### src/rtl/viterbi_pkg.sv
// ---------------------------------------------------------------------------
// viterbi_pkg
// Shared constants for the Viterbi decoder blocks. The survivor RAM picks up
// its default geometry from here so every instance agrees on row count,
// row width and address width unless explicitly overridden.
//   SURV_NROWS     : number of survivor rows (power of two)
//   SURV_NBITS     : bits per survivor row
//   SURV_ADDR_BITS : log2(SURV_NROWS)
// ---------------------------------------------------------------------------
`timescale 1ns/1ps
package viterbi_pkg;

    localparam int SURV_NROWS     = 64;
    localparam int SURV_NBITS     = 4;
    localparam int SURV_ADDR_BITS = 6;

endpackage

### src/rtl/survivor_row.sv
// ---------------------------------------------------------------------------
// survivor_row
// One storage row of the survivor RAM: an NBITS register loaded when its
// write enable is high, cleared asynchronously by reset.
// Ports:
//   clk    : clock, rising edge
//   rst_n  : asynchronous active-low clear
//   i_we   : load enable for this row
//   i_d    : data to store
//   o_q    : current row contents
// ---------------------------------------------------------------------------
`timescale 1ns/1ps
module survivor_row #(
    parameter int NBITS = 4
) (
    input  logic             clk,
    input  logic             rst_n,
    input  logic             i_we,
    input  logic [NBITS-1:0] i_d,
    output logic [NBITS-1:0] o_q
);

    logic [NBITS-1:0] r_q;

    always_ff @(posedge clk or negedge rst_n) begin
        if (!rst_n) begin
            r_q <= '0;
        end else if (i_we) begin
            r_q <= i_d;
        end
    end

    assign o_q = r_q;

endmodule

### src/rtl/survivor_ram.sv
// ---------------------------------------------------------------------------
// survivor_ram
// Circular survivor-path store. Writes append at wr_ptr and wrap, overwriting
// the oldest row. Reads are either absolute (rel=0, cr = row) or relative to
// the newest row (rel=1, cr = how many rows back). Read data is registered
// with one cycle of latency; reads of rows that hold no data return zero and
// raise o_err.
// Ports:
//   clk     : clock, rising edge
//   rst_n   : asynchronous active-low reset
//   cs      : chip select, gates we and re
//   we      : append i at wr_ptr
//   re      : read request
//   rel     : 0 = absolute address, 1 = offset back from newest row
//   cr      : address (rel=0) or offset (rel=1)
//   i       : write data
//   o       : registered read data (held when no read)
//   o_valid : o carries the result of a read issued on the previous edge
//   o_err   : last read addressed an unwritten row
//   full    : every row has been written since reset
//   wr_ptr  : next row to be written
// ---------------------------------------------------------------------------
`timescale 1ns/1ps
module survivor_ram
    import viterbi_pkg::*;
#(
    parameter int NROWS     = SURV_NROWS,
    parameter int NBITS     = SURV_NBITS,
    parameter int ADDR_BITS = SURV_ADDR_BITS
) (
    input  logic                 clk,
    input  logic                 rst_n,
    input  logic                 cs,
    input  logic                 we,
    input  logic                 re,
    input  logic                 rel,
    input  logic [ADDR_BITS-1:0] cr,
    input  logic [NBITS-1:0]     i,
    output logic [NBITS-1:0]     o,
    output logic                 o_valid,
    output logic                 o_err,
    output logic                 full,
    output logic [ADDR_BITS-1:0] wr_ptr
);

    localparam logic [ADDR_BITS:0]   FULL_CNT = (ADDR_BITS+1)'(NROWS);
    localparam logic [ADDR_BITS:0]   CNT_ONE  = (ADDR_BITS+1)'(1);
    localparam logic [ADDR_BITS-1:0] PTR_ONE  = ADDR_BITS'(1);

    logic [NBITS-1:0]     w_row_q [NROWS];
    logic [NROWS-1:0]     r_written;
    logic [ADDR_BITS:0]   r_count;
    logic [ADDR_BITS-1:0] r_wr_ptr;
    logic [NBITS-1:0]     r_o;
    logic                 r_valid;
    logic                 r_err;

    logic                 w_wr;
    logic                 w_rd;
    logic [ADDR_BITS-1:0] w_rd_addr;
    logic                 w_rd_miss;

    assign w_wr = cs & we;
    assign w_rd = cs & re;

    // Relative reads are taken from the pointer as it stands before any write
    // on this same edge; subtraction wraps naturally at ADDR_BITS.
    assign w_rd_addr = rel ? (r_wr_ptr - PTR_ONE - cr) : cr;

    // A relative offset is valid only if that many rows have been written;
    // an absolute address needs its row's written flag.
    assign w_rd_miss = rel ? ({1'b0, cr} >= r_count) : ~r_written[w_rd_addr];

    for (genvar g = 0; g < NROWS; g++) begin : g_row
        survivor_row #(
            .NBITS (NBITS)
        ) u_row (
            .clk   (clk),
            .rst_n (rst_n),
            .i_we  (w_wr && (r_wr_ptr == ADDR_BITS'(g))),
            .i_d   (i),
            .o_q   (w_row_q[g])
        );
    end

    // Write pointer, fill count (saturating) and per-row written flags.
    always_ff @(posedge clk or negedge rst_n) begin
        if (!rst_n) begin
            r_wr_ptr  <= '0;
            r_count   <= '0;
            r_written <= '0;
        end else if (w_wr) begin
            r_wr_ptr            <= r_wr_ptr + PTR_ONE;
            r_written[r_wr_ptr] <= 1'b1;
            if (r_count != FULL_CNT) begin
                r_count <= r_count + CNT_ONE;
            end
        end
    end

    // Read port. Rows are sampled before this edge's write lands, which gives
    // read-before-write on a same-address collision. o and o_err only move on
    // a read; o_valid tracks whether a read was issued.
    always_ff @(posedge clk or negedge rst_n) begin
        if (!rst_n) begin
            r_o     <= '0;
            r_valid <= 1'b0;
            r_err   <= 1'b0;
        end else begin
            r_valid <= w_rd;
            if (w_rd) begin
                r_o   <= w_rd_miss ? '0 : w_row_q[w_rd_addr];
                r_err <= w_rd_miss;
            end
        end
    end

    assign o       = r_o;
    assign o_valid = r_valid;
    assign o_err   = r_err;
    assign full    = (r_count == FULL_CNT);
    assign wr_ptr  = r_wr_ptr;

endmodule

### config.mk
export PLATFORM = ihp-sg13g2
export DESIGN_NAME = survivor_ram
export DESIGN_NICKNAME = d
export VERILOG_FILES = /design/src/rtl/viterbi_pkg.sv /design/src/rtl/survivor_row.sv /design/src/rtl/survivor_ram.sv
export SDC_FILE = /design/constraint.sdc
export NUM_CORES = 1
export LEC_CHECK = 0
export BUFFER_PORTS_ARGS = -buffer_cell sg13g2_buf_1
export CORE_ASPECT_RATIO = 0.8
export CORE_MARGIN = 25
export CORE_UTILIZATION = 61
export CTS_CLUSTER_SIZE = 8
export DETAILED_ROUTE_END_ITERATION = 10
export GPL_ROUTABILITY_DRIVEN = 0
export HOLD_SLACK_MARGIN = 0.03
export PLACE_DENSITY = 0.92
export SETUP_SLACK_MARGIN = 0.2
export SLEW_MARGIN = 30
export SYNTH_ARGS = -nofsm -noshare
export SYNTH_HDL_FRONTEND = slang
export SYNTH_SLANG_ARGS = --single-unit
### constraint.sdc
create_clock -name clk -period 2.5 [get_ports clk]
set_clock_uncertainty 0.1 [all_clocks]
set_input_delay 0.125 -clock clk [delete_from_list [all_inputs] [get_ports clk]]
set_output_delay 0.125 -clock clk [all_outputs]
set_load 0.05 [all_outputs]
==> flow_summary.toml, run 1 <==
[power]
pwr-share-comb_pct = 22.0
swShare_pct = 20.0
p_int_mw = 14.2
vdd_drop_max_uv = 7830
power_density_nw_per_um2 = 554
p_clk_share_pct = 26.4
power_leakage_nw = 1140
seq_power_share_pct = 51.6
switchingPower_mw = 3.55

[setup_path]
path_cells = "nor2b_2, buf_2, o21ai_1, a221oi_1, mux2_1, xnor2_1, buf_8, mux4_1, mux2_1, a22oi_1, a221oi_1, buf_2, a21o_1"
r2r_start = "wr_ptr[0]"
cp-startpoint = "wr_ptr[0]"
r2r_slack_ps = 260
cp-end-kind = "flop"
critical-path-top-delay-family = "compound AO/OA/AOI/OAI gates"
cp_max_fo = 5
crit_required_ps = 2610
crit_end = "o[2]"
slowest_stage = "a221oi_1"
ff2ff_path_depth = 13
worst-path-stages = 13
cp.buffers_inverters = 3
worstSetupPathType = "flop to flop"
cp.arrival_ps = 2340
timing.rr.end = "o[2]"
cp-start-kind = "flop"
critPathMaxStageDelay_ps = 230

[timing]
drv_fanout = 0
max_freq_ghz = 0.447
setup_viol = 0
tns_ps = 0
tightest_slew_ps = 547
setup_ws_ps = 264
slew_headroom_pct = 78.2
rsz0062_at_grt = "false"
finalMaxSlewViolations = 0
fin_crit_ps = 2240
fin_hold_ws_ps = 86.9
fin_crit_sh_pct = 89.4
hold_viol_final = 0

[synth]
muxShareOfSynthArea_pct = 30.4
netlist_instances = 1054
synth_xor_area_share_pct = 0.970
synth_warnings = 1
ys_seq_area_share_pct = 58.4
synth_comb_area_leader = "multiplexers"
ys_ff_latch = 339
yosys.area_share.simple_pct = 5.99
synth_area_per_cell_sq_um = 27.0
synth_compound_area_share_pct = 1.15
synth_nets = 1070
synth.distinct_cells = 28
synth_area_sq_um = 28400

[cells_and_area]
drive_gt1_share_pct = 8.41
syn_to_final_growth_pct = 12.6
fillers = 1599
layout.cells.non_filler = 1236
antenna_cells = 0
nets = 1248

[placed_design]
portBuffers = 28
dp_cells = 1159
dp_slack_ps = 99.9
hpwl_mm = 38.2

[global_route]
grt_pass1_vias = 10400
grt_pass1_wl_mm = 82.4
grt_max_degree = 9
groute.usage.overall_pct = 10.1
antenna_found_initial = 0
overflow = 0

[routing]
routed-via-count = 9703
drt_drc_violations_left = 0
first_pass_iters = 5
drt-wirelength-per-cell_um = 44.9
vias_per_cell = 7.85
wl_mm = 55.5
drtIter0Drc = 721
drtAntennaViolNets = 0

[clocking]
htreeDepth = 3
clkTransAtPathRegs_ps = 30
cts_tree = "done"
numCtsBuffers = 52
clockBufferDepth = 3
cts-root-buf = "buf_8"
clk_latency_ps = 320
cts_num_sinks = 339

[flow_run]
drv_cap = 0

[floorplanning]
die_area_sq_um = 70900
start_util_pct = 62.5
die_w_um = 291
dieHeight_um = 243
coreArea_sq_um = 45500
num_rows = 50
taps = 0
pin_count = 29

[run_status]
status = "completed"

[min_path]
worstHoldPathType = "input port to flop"
==> area by class of cell <==
cell class	instances	area [sq um]	area share [%]
flip-flops and latches	339	16600	51.9
multi-input cells	612	11000	34.2
clock buffers	58	2430	7.60
repair buffers	217	1970	6.14
inverters	10	54.4	0.170
==> power by group through the flow <==
stage          Sequential, mW  Combinational [mW]  Clock, mW
6_report                 9.15                3.91       4.69
5_1_grt                  9.21                4.06       4.87
4_1_cts                  9.12                3.71       4.68
3_5_place_dp             9.17                3.62          0
3_3_place_gp             9.13                3.53          0
2_1_floorplan            9.09                2.89          0
==> synth_stat cells <==
master / instances / area (sq um)
nor2b_2: 1 / 12.7
a221oi_1: 2 / 29.0
a21o_1: 9 / 114
mux4_1: 103 / 3920
nor3_1: 4 / 36.3
nor2_1: 57 / 414
nor2b_1: 8 / 72.6
o21ai_1: 11 / 99.8
inv_1: 10 / 54.4
buf_2: 12 / 109
a21oi_1: 7 / 63.5
dfrbpq_1: 339 / 16600
or4_1: 1 / 14.5
buf_1: 65 / 472
xnor2_1: 15 / 218
nand2_1: 16 / 116
buf_4: 14 / 203
xor2_1: 4 / 58.1
and2_1: 8 / 72.6
nand3b_1: 4 / 50.8
buf_8: 2 / 47.2
nor4_1: 2 / 21.8
and3_1: 1 / 12.7
nand2b_1: 25 / 227
or2_1: 62 / 562
mux2_1: 260 / 4720
nand3_1: 10 / 90.7
a22oi_1: 2 / 21.7
==> per-stage QoR <==
stage / util [%] / power (mW) / area [sq um]
after floorplan: - / 12.0 / 28400
after global placement: 64.0 / 12.7 / 29200
after detailed placement: 64.0 / 12.8 / 29200
after CTS: 69.8 / 17.5 / 31800
after global routing: 70.3 / 18.1 / 32000
final: 70.3 / 17.7 / 32000
==> cells by family after synthesis <==
logic type,count (synthesis)
multiplexers,363
flip-flops,339
AND/OR/NAND/NOR,199
buffers and inverters,103
AO/OA/AOI/OAI,31
XOR/XNOR,19
==> sequential cells by signal, indices dropped and copies added, names as in the netlist <==
register / cells
o_valid: 1
g_row.u_row.o_q: 256
wr_ptr: 6
o: 4
o_err: 1
r_count: 7
r_written: 64
==> metal layers <==
metal | track usage [%] | wire, um | up-vias
Metal2 | 23.6 | 26800 | 4858
Metal1 | - | - | 4541
Metal4 | 0.400 | 2320 | 2
Metal5 | 0 | 12 | -
Metal3 | 17.2 | 26400 | 302
==> worst min-delay path by stage <==
stage | start | end | slack [ps] | depth (start not counted)
CTS | i[2] | g_row[36].u_row.o_q[2] | 60 | 2
floorplan | rst_n | g_row[0].u_row.o_q[0] | 120 | 0
global route | i[2] | g_row[36].u_row.o_q[2] | 60 | 2
global placement | r_written[17] | r_written[17] | 170 | 1
detailed placement | r_written[18] | r_written[18] | 180 | 1
finish | i[2] | g_row[36].u_row.o_q[2] | 90 | 2
==> repair_timing <==
item,4_1_cts,5_1_grt
resized for setup,10,27
hold buffers,8,0
setup buffers,3,8
pin swaps,1,6
setup endpoints to repair,5,5
cloned,0,0
endpoints found under the hold margin,17,0
==> cells in the final DEF (no fill, tap or decap) <==
master / count
nor3_1: 4
o21ai_1: 11
and2_1: 8
nand2_1: 16
buf_4: 7
buf_16: 49
a21oi_1: 7
xnor2_1: 15
buf_1: 167
xor2_1: 4
nand2b_1: 25
nor4_1: 1
dlygate4sd3_1: 8
mux4_1: 103
and3_1: 1
buf_2: 21
nor4_2: 1
nor2_1: 57
nand3b_1: 4
or4_1: 1
buf_8: 23
nand3_1: 10
a22oi_1: 2
dfrbpq_2: 2
inv_1: 10
or2_1: 62
dfrbpq_1: 337
a21o_1: 9
mux2_1: 260
nor2b_2: 1
a221oi_1: 2
nor2b_1: 8
No activity file was read; power rests on OpenSTA's default activity.
==> run 2: changes to the inputs <==
--- a/config.mk
+++ b/config.mk
@@ -13,7 +13,7 @@
 export DETAILED_ROUTE_END_ITERATION = 10
 export GPL_ROUTABILITY_DRIVEN = 0
 export HOLD_SLACK_MARGIN = 0.03
-export PLACE_DENSITY = 0.92
+export PLACE_DENSITY = 0.81
 export SETUP_SLACK_MARGIN = 0.2
 export SLEW_MARGIN = 30
 export SYNTH_ARGS = -nofsm -noshare
==> run 2 against run 1 <==
Compared with the run above: total power is 1.4% lower; routed wire length is 8.0% lower; register-to-register slack better by 20 ps; sequential power hardly changed; die area stayed put; via count is 5.6% lower; worst hold slack worse by 32 ps; cell area is 0.49% lower; first-iteration DRC count is 44% lower; critical endpoint is now o[0].
==> flow_summary.toml, run 2 (synthesis gave the netlist of run 1 again) <==
[run_status]
status = "completed"

[placed_design]
dp_cells = 1162
hpwl_mm = 37.5
portBuffers = 28

[floorplanning]
start_util_pct = 62.5
die_area_sq_um = 70900
dieHeight_um = 243
coreArea_sq_um = 45500
num_rows = 50
pin_count = 29
die_w_um = 291
taps = 0

[global_route]
overflow = 0
groute.usage.overall_pct = 9.45
antenna_found_initial = 0
grt_busiest_layer = "Metal2"
use_metal2_pct = 21.4
grt_max_degree = 9
metal4_usage_pct = 0.264
use_metal3_pct = 16.6
grt_pass1_wl_mm = 77.2
grt_pass1_vias = 10200

[routing]
drtAntennaViolNets = 0
drt_drc_violations_left = 0
drt-wirelength-per-cell_um = 41.4
vias_per_cell = 7.43
drtIter0Drc = 402
routed-via-count = 9163
wl_mm = 51.1
first_pass_iters = 5

[min_path]
worstHoldPathType = "input port to flop"

[setup_path]
cp_max_fo = 8
crit_required_ps = 2600
worstSetupPathType = "flop to flop"
cp.arrival_ps = 2320
cp-end-kind = "flop"
cp-start-kind = "flop"

[timing]
fin_crit_ps = 2220
tns_ps = 0
hold_viol_final = 0
rsz0062_at_grt = "false"
slew_headroom_pct = 78.7
drv_fanout = 0
tightest_slew_ps = 534
max_freq_ghz = 0.451
finalMaxSlewViolations = 0
setup_viol = 0
fin_crit_sh_pct = 88.7
fin_hold_ws_ps = 54.7

[clocking]
clockBufferDepth = 3
clk_latency_ps = 320
clkTransAtPathRegs_ps = 30
cts_tree = "done"
cts_num_sinks = 339
htreeDepth = 3
cts-root-buf = "buf_8"
numCtsBuffers = 52

[power]
vdd_drop_max_uv = 7750
power_density_nw_per_um2 = 549
power_leakage_nw = 1120

[cells_and_area]
multi_input_area_sq_um = 10900
largest_reg_flops = 256
final_common_cell = "dfrbpq_1"
syn_to_final_growth_pct = 12.0
seq_area_sq_um = 16600
layout.cells.non_filler = 1234
drive_gt1_share_pct = 7.70
layout_common_cells = "dfrbpq_1 (339), mux2_1 (260), buf_1 (171), mux4_1 (103), or2_1 (62)"
fillers = 1733
nets = 1246
antenna_cells = 0

[flow_run]
drv_cap = 0
==> run 2: cell types whose count changed in the layout (fill, tap and decap cells not counted), sizes merged <==
cell  change
buf       -2
==> run 2: metrics by stage <==
stage	util, %	instance area [sq um]	power [mW]	worst slack (ps)
global placement	64.1	29200	12.7	188
finish	70.0	31900	17.5	283
global route	70.0	31900	17.9	177
CTS	69.8	31800	17.4	256
floorplan	-	28400	12.0	257
detailed placement	64.1	29200	12.7	109
==> run 2: what timing repair did <==
item,CTS,global route
setup buffers,2,4
endpoints found under the hold margin,16,0
gates resized for setup,8,6
endpoints found under the setup margin,5,5
hold buffers,8,0
pin swaps,1,4
==> run 2: worst paths after layout <==
path	slack, ps	to	from	cells past startpoint
max	280	o[0]	wr_ptr[0]	11
min	50	g_row[39].u_row.o_q[3]	i[3]	2
max reg2reg	280	o[0]	wr_ptr[0]	11
min reg2reg	180	r_written[34]	r_written[34]	1
max in group asynchronous	1270	r_written[16]	rst_n	5
min in group asynchronous	270	g_row[7].u_row.o_q[0]	rst_n	2
==> run 2: area by class of cell <==
type,instances,area share (%)
Timing Repair Buffer,215,5.72
Multi-Input combinational cell,612,34.4
Inverter,10,0.171
Clock buffer,58,7.64
Sequential cell,339,52.1
==> run 2: critical path, cell delays in order (launching register included) <==
cell and delay (ps):
dfrbpq_1 220, nor2b_2 170, o21ai_1 70, a221oi_1 160, buf_2 140, mux2_1 170
xnor2_1 110, buf_8 130, buf_2 180, mux4_1 320, mux4_1 210, a21o_1 120
==> run 2: routing by layer <==
metal	vias to the layer above	wire length [um]	share of wire, %
Metal5	-	4	0.0078
Metal4	2	1090	2.1
Metal3	148	25000	49
Metal2	4484	24900	49
Metal1	4529	-	-
==> run 2: where the power goes <==
part / internal [mW] / total (mW) / switching, mW
Clock: 3.10 / 4.69 / 1.59
Sequential: 8.72 / 9.13 / 0.411
Combinational: 2.30 / 3.68 / 1.37
==> run 3: changes to the inputs <==
--- a/config.mk
+++ b/config.mk
@@ -5,10 +5,11 @@
 export SDC_FILE = /design/constraint.sdc
 export NUM_CORES = 1
 export LEC_CHECK = 0
+export ABC_AREA = 1
 export BUFFER_PORTS_ARGS = -buffer_cell sg13g2_buf_1
 export CORE_ASPECT_RATIO = 0.8
 export CORE_MARGIN = 25
-export CORE_UTILIZATION = 61
+export CORE_UTILIZATION = 62
 export CTS_CLUSTER_SIZE = 8
 export DETAILED_ROUTE_END_ITERATION = 10
 export GPL_ROUTABILITY_DRIVEN = 0
==> run 3 against run 2 <==
Compared with the run above: via count grew 66%; combinational power shrank 15%; clock power is essentially flat; register-to-register slack gained 60 ps; fmax grew 2.8%; critical path depth grew 8; sequential power grew 3.8%; count of clock-buffer cells in the layout is the same; critical path type unchanged; critical endpoint is now o[2]; highest routed layer unchanged.
==> flow_summary.toml, run 3 <==
[power]
p_int_mw = 13.2
power_density_nw_per_um2 = 496
pwr-share-comb_pct = 18.1
p_total_mw = 17.3
vdd_drop_max_uv = 18900
seq_power_share_pct = 54.7
swShare_pct = 23.9
power_leakage_nw = 1220
switchingPower_mw = 4.13
p_clk_share_pct = 27.2

[synth]
synth_xor_area_share_pct = 0.761
synth_area_per_cell_sq_um = 14.6
synth_ff_type = "dfrbpq_1"
synth_nets = 2239
synth_area_leaders = "dfrbpq_1 (51%), nand2_1 (21%), o21ai_1 (11%), buf_1 (2.6%), buf_8 (2.6%)"
synth_comb_area_leader = "simple AND/OR/NAND/NOR gates"
synth.top_cells.by_count = "nand2_1 (936), o21ai_1 (393), dfrbpq_1 (339)"
muxShareOfSynthArea_pct = 0
synth_warnings = 1
synth.distinct_cells = 30
ys_ff_latch = 339
synth_compound_area_share_pct = 11.9
netlist_instances = 2223
yosys.area.top_type = "dfrbpq_1"
yosys.area_share.simple_pct = 25.8
yosysMostFrequentCell = "nand2_1"
ys_seq_area_share_pct = 51.2
synth_area_sq_um = 32400
synth_top_area_share_pct = 51.2

[floorplanning]
coreArea_sq_um = 51100
pin_count = 29
dieHeight_um = 254
start_util_pct = 63.5
taps = 0
num_rows = 53
die_area_sq_um = 77800
die_w_um = 306

[clocking]
htreeDepth = 3
cts_num_sinks = 339
clk_latency_ps = 330
cts_tree = "done"
cts-root-buf = "buf_8"
cts_setup_buffers = 0
clockBufferDepth = 3
clkTransAtPathRegs_ps = 30
numCtsBuffers = 52

[routing]
drt-wirelength-per-cell_um = 26.0
first_pass_iters = 5
vias_per_cell = 6.28
wl_mm = 62.9
drt_drc_violations_left = 0
routed-via-count = 15200
drtAntennaViolNets = 0
drtIter0Drc = 910

[timing]
fin_hold_ws_ps = 46.4
finalMaxSlewViolations = 0
fin_crit_sh_pct = 86.3
drv_fanout = 0
tns_ps = 0
max_freq_ghz = 0.464
rsz0062_at_grt = "false"
setup_ws_ps = 344
tightest_slew_ps = 633
setup_viol = 0
fin_crit_ps = 2160
slew_headroom_pct = 74.7
hold_viol_final = 0

[setup_path]
cp-startpoint = "wr_ptr[0]"
cp-end-kind = "flop"
worstSetupPathType = "flop to flop"
cp.arrival_ps = 2260
cp-start-kind = "flop"
r2r_start = "wr_ptr[0]"
cp_max_fo = 7
crit_required_ps = 2610
r2r_slack_ps = 340

[min_path]
min_from = "i[2]"
worstHoldPathType = "input port to flop"

[global_route]
metal4_usage_pct = 0.104
grt_max_degree = 9
grt_busiest_layer = "Metal2"
antenna_found_initial = 0
use_metal2_pct = 24.0
groute.usage.overall_pct = 10.5
grt_pass1_vias = 15100
grt_pass1_wl_mm = 99.6
overflow = 0
use_metal3_pct = 18.5

[cells_and_area]
final_common_cell = "nand2_1"
syn_to_final_growth_pct = 7.87
antenna_cells = 0
fillers = 2428
largest_reg_flops = 256
drive_gt1_share_pct = 5.04
nets = 2434
layout_common_cells = "nand2_1 (935), o21ai_1 (393), dfrbpq_1 (338), buf_1 (290), inv_1 (133)"
post-route-util_pct = 68.5

[placed_design]
portBuffers = 28
dp_slack_ps = 229
hpwl_mm = 47.1

[run_status]
status = "completed"

[flow_run]
drv_cap = 0
==> run 3: path summary, 6_finish.rpt <==
check	end	cells after the start
max	o[2]	19
min	g_row[35].u_row.o_q[2]	3
max reg2reg	o[2]	19
min reg2reg	r_written[44]	1
max in group asynchronous	g_row[6].u_row.o_q[3]	4
min in group asynchronous	g_row[40].u_row.o_q[3]	2
==> run 3: repair_timing <==
action / in CTS / in global routing
endpoints found under the hold margin: 11 / 0
resized for setup: 0 / 15
hold buffers: 6 / 0
endpoints found under the setup margin: 0 / 5
==> run 3: cells by family (layout without fill, tap and decap cells) <==
kind of cell | after synthesis | count (layout)
simple gates | 1107 | 1107
flops | 339 | 339
compound gates | 424 | 424
xor+xnor | 17 | 17
buf+inv | 336 | 535
==> run 3: metal layers <==
metal | vias up | wire (um)
Metal1 | 7609 | -
Metal2 | 7177 | 30000
Metal3 | 422 | 30400
Metal4 | 13 | 2390
Metal5 | - | 144
==> run 3: area by class of cell <==
cell class / instances / area [sq um] / area share, %
Multi-Input combinational cell: 1548 / 12500 / 35.6
Clock buffer: 58 / 2430 / 6.97
Inverter: 142 / 811 / 2.32
Timing Repair Buffer: 335 / 2640 / 7.55
Sequential cell: 339 / 16600 / 47.5
==> run 3: power by group through the flow <==
stage                     Sequential, mW  Combinational, mW  Clock (mW)
after floorplan                     9.46               2.48           0
after global placement              9.50               2.92           0
after detailed placement            9.52               3.02           0
after CTS                           9.47               3.06        4.70
after global routing                9.56               3.47        4.90
final                               9.48               3.13        4.71
==> run 3: through the flow <==
stage | cells | area, sq um
final | 2422 | 35000
after global routing | 2422 | 35000
after CTS | 2422 | 34900
after detailed placement | 2358 | 32400
after global placement | 2358 | 32400
after floorplan | 2223 | 32400
==> run 3: worst max-delay path: stages (launching register included) <==
cell      delay [ps]
dfrbpq_2         260
nand2_2          140
nand3_1          100
nand2_2          140
buf_8            130
buf_8             90
buf_1            110
nand2_1           50
o21ai_1           60
nand2_1           50
nand2_1           80
nand2_1           60
nand3_1          170
nand3_1           80
nand2_1          100
nand2_2           50
nor2b_1          120
nor2b_2           70
nand2_1           40
nand2_1           50
